--- config.mk ---
export PLATFORM = ihp-sg13g2
export DESIGN_NAME = merger_out_packer
export DESIGN_NICKNAME = d
export VERILOG_FILES = /design/src/rtl/merger_out_packer.sv
export SDC_FILE = /design/constraint.sdc
export NUM_CORES = 2
export LEC_CHECK = 0
export ABC_AREA = 0
export BUFFER_PORTS_ARGS = -buffer_cell sg13g2_buf_4
export CAP_MARGIN = 20
export CORE_ASPECT_RATIO = 1.25
export CORE_UTILIZATION = 50
export CTS_BUF_LIST = sg13g2_buf_2
export DETAILED_ROUTE_END_ITERATION = 8
export PLACE_DENSITY = 0.77
export SYNTH_ARGS = -nofsm -noshare
export SYNTH_HDL_FRONTEND = slang
export SYNTH_SLANG_ARGS = --single-unit
--- constraint.sdc ---
create_clock -name i_clk -period 1.71 [get_ports i_clk]
set_clock_uncertainty 0.2 [all_clocks]
set_input_delay 0.2565 -clock i_clk [delete_from_list [all_inputs] [get_ports i_clk]]
set_output_delay 0.2565 -clock i_clk [all_outputs]
set_load 0.02 [all_outputs]
--- src/rtl/merger_out_packer.sv ---
// Packs P-record merger beats into LINE_WIDTH-bit memory lines and writes them to
// consecutive line addresses; the final partial line is padded with max-key sentinels.
`timescale 1ns/1ps
module merger_out_packer #(
  parameter int DATA_WIDTH = 32,
  parameter int P          = 4,
  parameter int LINE_WIDTH = 512,
  parameter int ADDR_WIDTH = 32,
  parameter int CNT_WIDTH  = 32
) (
  input  logic                    i_clk,
  input  logic                    i_rst_n,
  input  logic                    i_start,
  input  logic [ADDR_WIDTH-1:0]   i_base_addr,
  input  logic [CNT_WIDTH-1:0]    i_num_recs,
  input  logic [P*DATA_WIDTH-1:0] i_data,
  input  logic                    i_valid,
  output logic                    o_ready,
  output logic [ADDR_WIDTH-1:0]   o_wr_addr,
  output logic [LINE_WIDTH-1:0]   o_wr_data,
  output logic                    o_wr_valid,
  input  logic                    i_wr_ready,
  output logic                    o_busy,
  output logic                    o_done
);
  localparam int BEAT_W = P * DATA_WIDTH;
  localparam int BEATS  = LINE_WIDTH / BEAT_W;
  localparam int IDX_W  = (BEATS > 1) ? $clog2(BEATS) : 1;
  localparam logic [IDX_W-1:0]     LAST_IDX = IDX_W'(BEATS - 1);
  localparam logic [CNT_WIDTH-1:0] P_CNT    = CNT_WIDTH'(P);

  typedef enum logic [1:0] {S_IDLE, S_RUN, S_FLUSH, S_DONE} state_t;

  state_t                 r_state, w_state_next;
  logic [CNT_WIDTH-1:0]   r_rem_beats;
  logic [IDX_W-1:0]       r_beat_idx;
  logic [LINE_WIDTH-1:0]  r_line_buf;
  logic [LINE_WIDTH-1:0]  w_line_fill;
  logic [ADDR_WIDTH-1:0]  r_addr;
  logic [ADDR_WIDTH-1:0]  r_wr_addr;
  logic [LINE_WIDTH-1:0]  r_wr_data;
  logic                   r_wr_valid;
  logic                   w_out_free;
  logic                   w_accept;
  logic                   w_line_full;
  logic                   w_flush_emit;
  logic                   w_start;

  assign o_wr_addr  = r_wr_addr;
  assign o_wr_data  = r_wr_data;
  assign o_wr_valid = r_wr_valid;

  // The output register is free if empty or being drained this cycle.
  always_comb begin
    w_out_free   = ~r_wr_valid | i_wr_ready;
    o_ready      = (r_state == S_RUN) && (r_rem_beats != '0) &&
                   !((r_beat_idx == LAST_IDX) && !w_out_free);
    w_accept     = i_valid & o_ready;
    w_line_full  = w_accept && (r_beat_idx == LAST_IDX);
    w_flush_emit = (r_state == S_FLUSH) && (r_beat_idx != '0) && w_out_free;
    w_start      = (r_state == S_IDLE) && i_start;
    o_busy       = (r_state != S_IDLE);
    o_done       = (r_state == S_DONE);
  end

  // NOTE: every always_comb output gets a default first so no latch is inferred.
  always_comb begin
    w_line_fill = r_line_buf;
    w_line_fill[int'(r_beat_idx) * BEAT_W +: BEAT_W] = i_data;
  end

  always_comb begin
    w_state_next = r_state;
    case (r_state)
      S_IDLE:  if (i_start) w_state_next = S_RUN;
      S_RUN:   if (r_rem_beats == '0) w_state_next = S_FLUSH;
      S_FLUSH: if ((r_beat_idx == '0) && w_out_free) w_state_next = S_DONE;
      S_DONE:  w_state_next = S_IDLE;
      default: w_state_next = S_IDLE;
    endcase
  end

  // NOTE: sequential state uses non-blocking assignments so all registers update together.
  always_ff @(posedge i_clk or negedge i_rst_n) begin
    if (!i_rst_n) r_state <= S_IDLE;
    else          r_state <= w_state_next;
  end

  // The line buffer idles at all-ones, so slots never written are already sentinels.
  always_ff @(posedge i_clk or negedge i_rst_n) begin
    if (!i_rst_n) begin
      r_rem_beats <= '0;
      r_beat_idx  <= '0;
      r_line_buf  <= '1;
      r_addr      <= '0;
      r_wr_valid  <= 1'b0;
      r_wr_addr   <= '0;
      r_wr_data   <= '0;
    end else begin
      if (w_start) begin
        r_rem_beats <= i_num_recs / P_CNT;
        r_addr      <= i_base_addr;
        r_beat_idx  <= '0;
        r_line_buf  <= '1;
      end

      if (w_accept) begin
        r_rem_beats <= r_rem_beats - 1'b1;
        if (w_line_full) begin
          r_beat_idx <= '0;
          r_line_buf <= '1;
        end else begin
          r_beat_idx <= r_beat_idx + 1'b1;
          r_line_buf <= w_line_fill;
        end
      end

      if (w_line_full || w_flush_emit) begin
        r_wr_valid <= 1'b1;
        r_wr_addr  <= r_addr;
        r_wr_data  <= w_line_full ? w_line_fill : r_line_buf;
        r_addr     <= r_addr + 1'b1;
        if (w_flush_emit) begin
          r_beat_idx <= '0;
          r_line_buf <= '1;
        end
      end else if (r_wr_valid && i_wr_ready) begin
        r_wr_valid <= 1'b0;
      end
    end
  end

endmodule

-- After elaboration in Yosys (flattened, before gate mapping)
Cells that the tools add are included.
- word-level logic and storage cells: 68
- input port bits: 197
- bits in registers: 1125
- output and inout port bits: 548
- bitwise logic cells: 3
- equality and inequality tests: 7
- mux-type cells: 22
- reductions and logical operators: 22
- shift-type cells: 2
- add/sub/neg operators: 4
- operators by type and width (cell ; count):
    512-bit two-way mux ; 6
    512-bit bitwise mux ; 1
    128-bit by 33-bit variable shift with 512-bit output, first input constant ; 1
    128-bit by 33-bit variable part select with 512-bit output ; 1
    32-bit two-way mux ; 4
    9-bit negator with 33-bit output ; 1
    32-bit by 1-bit adder with 32-bit output, second input constant ; 1
    32-bit zero test ; 1
    32-bit nonzero test ; 1
    32-bit by 1-bit subtractor with 32-bit output, second input constant ; 1
    2-bit two-way mux ; 8
    2-bit nonzero test ; 5
    1-bit logical AND ; 9
    2-bit one-hot mux with 4 select lines ; 1
    2-bit == test, second input constant ; 3
    2-bit zero test ; 2
    2-bit by 1-bit != test with 1-bit output, second input constant ; 2
    3-bit AND reduction ; 1
    2-bit by 1-bit adder with 2-bit output, second input constant ; 1
    2-bit by 1-bit == test with 1-bit output, second input constant ; 1
    1-bit zero test ; 2
    1-bit two-way mux ; 2
    2-bit != test, second input constant ; 1
    1-bit bitwise AND ; 1
    other kinds (3) ; 3

-- Depth between registers and ports, before layout
- word-level depth: 12
- mapped depth: 13
- mapped depth without buffers: 6

-- Least setup slack after synthesis
OpenSTA, ideal clock, no wires.
- path kind: register -> register
- start point: register r_rem_beats[1]
- end point: register r_wr_addr[16], in the netlist o_wr_addr[16]
- stages on the path, launching flop included: 14
- slack: -0.162 ns
- clock period less this slack: 1.872 ns
- data arrival time: 1.550 ns
- data required time: 1.388 ns
- setup time: 0.122 ns
- buffers on the path: 8
- path through: dfrbpq_1 buf_8 nor4_2 buf_8 nand4_1 buf_4 buf_8 o21ai_1 buf_8 and2_1 buf_8 buf_16 buf_8 mux2_1
- longest elaborated chain between the ends: 6
- ends and longest elaborated chain (element ; RTL line ; source):
    start: declaration ; 35 ; logic [CNT_WIDTH-1:0] r_rem_beats;
    start signal: assignment ; 101 ; r_rem_beats <= i_num_recs / P_CNT;
    start signal: assignment ; 108 ; r_rem_beats <= r_rem_beats - 1'b1;
    32-bit nonzero test ; 56 ; o_ready = (r_state == S_RUN) && (r_rem_beats != '0) &&
    1-bit logical AND (2 in series) ; 56 ;
    1-bit bitwise AND ; 58 ; w_accept = i_valid & o_ready;
    1-bit logical AND ; 59 ; w_line_full = w_accept && (r_beat_idx == LAST_IDX);
    1-bit logical OR ; 118 ; if (w_line_full || w_flush_emit) begin
    end signal: assignment ; 120 ; r_wr_addr <= r_addr;
    end: declaration ; 40 ; logic [ADDR_WIDTH-1:0] r_wr_addr;
Every way passes these cells.
A chain may end at the register's enable or synchronous reset.

-- Worst setup path in the final report
- start point: register r_rem_beats[0]
- end point: register r_rem_beats[28]
- longest elaborated chain between the ends: 5
- elaborated cells between the ends (all ways): 7
- those cells by class: add/sub: 1; mux: 1; bitwise: 1; reduce/logical: 4
- ends and longest elaborated chain (element):
    branches (longest 5 deep; another with 32-bit by 1-bit subtractor with 32-bit output)
Parallel ways; which one is timed is not known.

==> impl_metrics.py <==
metrics = {
    "route": {
        "vias": 45700,
        "drtIter0Drc": 3982,
        "wl_metal2_um": 128000,
        "post-route-drc-count": 0,
        "wl_metal4_um": 23600,
        "routed_via_density": 6.69,
        "ant_nets": 0,
        "dr.pass1.iters": 5,
        "wirelength_um": 252000,
        "dr_wl_metal3_um": 99700,
        "wl_per_cell_um": 36.8,
    },
    "timing": {
        "setup_violations": 1126,
        "fin_crit_ns": 2.29,
        "setup_slack_ns": -0.576,
        "drv_fanout": 1,
        "maxSlewHeadroom_pct": 83.7,
        "worstMarginPinSlew_ns": 0.410,
        "final_max_slew_viol_count": 0,
        "min_period_over_period_pct": 134,
        "finalHoldViolCount": 0,
        "hold_ws_ns": 0.0413,
        "rsz0062_at_grt": "true",
        "max_freq_ghz": 0.437,
        "tns_ns": -385.98,
    },
    "clocking": {
        "htreeDepth": 6,
        "clk_latency_ns": 0.81,
        "clock_sinks": 1125,
        "cts_tree": "built",
        "clockBufferDepth": 4,
        "cts_buffers": 326,
        "clockRootBuffer": "buf_2",
        "clkTransAtPathRegs_ns": 0.08,
    },
    "global_routing": {
        "grt_usage_pct": 15.1,
        "grt_pass1_vias": 43600,
        "grt_pass1_wl_um": 356000,
        "antenna_found_initial": 1,
        "grt_overflow": 0,
        "grt_max_degree": 17,
    },
    "synthesis": {
        "synthCells": 4577,
        "synth_commonest_cells": "1,125 x dfrbpq_1, 810 x o21ai_1, 564 x nor2_1",
        "synth-compound-area-share_pct": 16.8,
        "syn-num-nets": 4774,
        "synthSimpleGateAreaFrac_pct": 12.8,
        "synth_comb_area_leader": "compound AO/OA/AOI/OAI gates",
        "muxShareOfSynthArea_pct": 0.316,
        "synth_xor_area_share_pct": 0.0506,
        "yosys.area.top_type": "dfrbpq_1",
        "ys_ff_latch": 1125,
        "ys_warn_count": 1,
        "yosysTopAreaCellShare_pct": 64.0,
        "syn_avg_cell_area_um2": 18.8,
        "yosysMostFrequentCell": "dfrbpq_1",
        "synthTopCellsByArea": "dfrbpq_1 64%, o21ai_1 8.5%, a21oi_1 5.6%",
        "synth_cell_types": 31,
        "synth_seq_area_share_pct": 64.0,
        "synth_ff_type": "dfrbpq_1",
        "syn_area_um2": 86100,
    },
    "placed_design": {
        "gp_congestion": 0.583,
        "dp.cells": 5941,
        "dp_hpwl_um": 172000,
        "port_buffers": 742,
    },
    "layout": {
        "final_cells": 6829,
        "area_delta_synth_final_pct": 38.2,
        "diodes": 0,
        "drive_gt1_share_pct": 31.2,
        "fin_nets": 6913,
    },
    "setup_path": {
        "endpoint_kind": "flip-flop",
        "endpoint": "r_rem_beats[28]",
        "worst-path-max-fanout": 8,
        "regToRegEndpoint": "r_rem_beats[28]",
        "critPathLaunchType": "flip-flop",
        "worstRegToRegCells": 11,
        "arrival_ns": 2.75,
        "cp-startpoint": "r_rem_beats[0]",
        "regToRegSetupSlack_ns": -0.58,
        "worstSetupPathType": "reg -> reg",
        "cp.required_ns": 2.17,
        "rr_startpoint": "r_rem_beats[0]",
    },
    "floorplanning": {
        "die_w_um": 406,
        "die_height_um": 499,
        "initial_core_util_pct": 50.4,
        "design.core.area_um2": 171000,
        "dieArea_um2": 203000,
        "taps": 0,
        "rows": 122,
        "io_pins": 745,
    },
    "pwr": {
        "pwr_density_cell_nw_per_um2": 799,
        "peakVddDrop_uv": 14800,
        "fin_total_pwr_w": 0.0950,
        "power.leakage_nw": 4470,
    },
    "min_path": {
        "hp-start": "r_line_buf[179]",
        "worstHoldPathType": "reg -> reg",
    },
    "job": {
        "drv_cap": 0,
    },
    "run_status": {
        "failed_checks": "max-fanout violations, negative setup slack",
        "outcome": "finished with violations",
    },
}
==> logic make-up after synthesis <==
logic type,count (synthesis)
muxes,15
and+or+nand+nor,1408
xor gates and xnor gates,3
AOI/OAI and AO/OA,1541
DFF,1125
buffers and inverters,485
==> report_power, final <==
group | internal [W] | switching (W)
sequential | 0.0483 | 0.00602
clock | 0.00409 | 0.00697
combinational | 0.0141 | 0.0155
==> repair_timing <==
| item | in CTS | in global routing |
|---|---|---|
| gates resized for setup | 172 | 198 |
| hold buffers | 389 | 1 |
| setup endpoints to repair | 1125 | 1670 |
| setup buffers | 42 | 29 |
| pin swaps | 16 | 28 |
| endpoints found under the hold margin | 1391 | 8 |
==> area by class of cell <==
class | count | area, um2
clock buffers | 337 | 3060
clock inverters | 104 | 584
fillers | 6740 | 51900
inverters | 78 | 425
multi-input cells | 2967 | 27500
flip-flops and latches | 1125 | 55100
repair buffers | 2218 | 32200
==> per-stage QoR <==
stage	instance area (um2)	utilization (%)	setup WS [ns]
after floorplan	89300	-	-0.144
after global placement	105000	61.7	-0.209
after detailed placement	105000	61.7	-0.410
after CTS	117000	68.5	-0.567
after global routing	119000	69.6	-0.802
final	119000	69.6	-0.576
==> worst max-delay path, cell delays in order, from the launching register on <==
cell      delay [ns]
dfrbpq_2        0.21
nor4_2          0.17
nand4_1         0.18
buf_4           0.12
buf_1           0.07
buf_2           0.08
buf_1           0.07
buf_1           0.16
nor3_2          0.16
nand4_1         0.34
nor3_1          0.26
nand3b_1        0.14
==> how the worst min path moves through the flow <==
| stage | end | cells past startpoint |
|---|---|---|
| after floorplan | o_wr_data[128] | 1 |
| after global placement | o_wr_data[220] | 1 |
| after detailed placement | o_wr_data[239] | 1 |
| after CTS | r_rem_beats[24] | 7 |
| after global routing | r_rem_beats[26] | 5 |
| final | o_wr_data[179] | 1 |
==> layout by cell type (no fill, tap or decap) <==
cell type / synthesis / routed
buf_4: 128 / 839
a21oi_2: 0 / 74
nor2_1: 564 / 234
mux2_1: 15 / 15
dfrbpq_2: 0 / 6
nor4_1: 15 / 13
xor2_1: 1 / 1
nor2b_1: 3 / 3
a21oi_1: 528 / 454
o21ai_1: 810 / 810
and3_1: 6 / 6
nand2_2: 0 / 14
or3_1: 6 / 6
nand3b_1: 12 / 12
inv_2: 0 / 10
nor2_2: 0 / 330
a221oi_1: 44 / 44
buf_8: 38 / 213
a22oi_1: 157 / 157
nand2_1: 552 / 538
and2_1: 142 / 140
nor3_2: 2 / 5
nand3_1: 37 / 37
and2_2: 0 / 2
buf_1: 136 / 482
nor4_2: 7 / 9
nor3_1: 22 / 19
or2_1: 9 / 9
buf_2: 104 / 562
dlygate4sd3_1: 0 / 390
nand2b_1: 9 / 9
and4_1: 3 / 3
nand4_1: 19 / 19
buf_16: 1 / 69
inv_1: 78 / 172
dfrbpq_1: 1125 / 1119
xnor2_1: 2 / 2
a21o_1: 2 / 2
==> flip-flops by register name, indices dropped and copies added, names as in the netlist <==
signal	count
o_wr_addr	32
r_line_buf	512
o_wr_valid	1
r_addr	32
o_wr_data	512
r_rem_beats	32
r_state	2
r_beat_idx	2
==> layer usage <==
layer / vias up / global-route usage (%) / part of all wire [%]
Metal5: - / 0 / 0.051
Metal4: 52 / 1.74 / 9.4
Metal3: 2669 / 21.5 / 40
Metal2: 22000 / 38.9 / 51
Metal1: 21000 / - / -
Power figures use the tool's default switching activity.
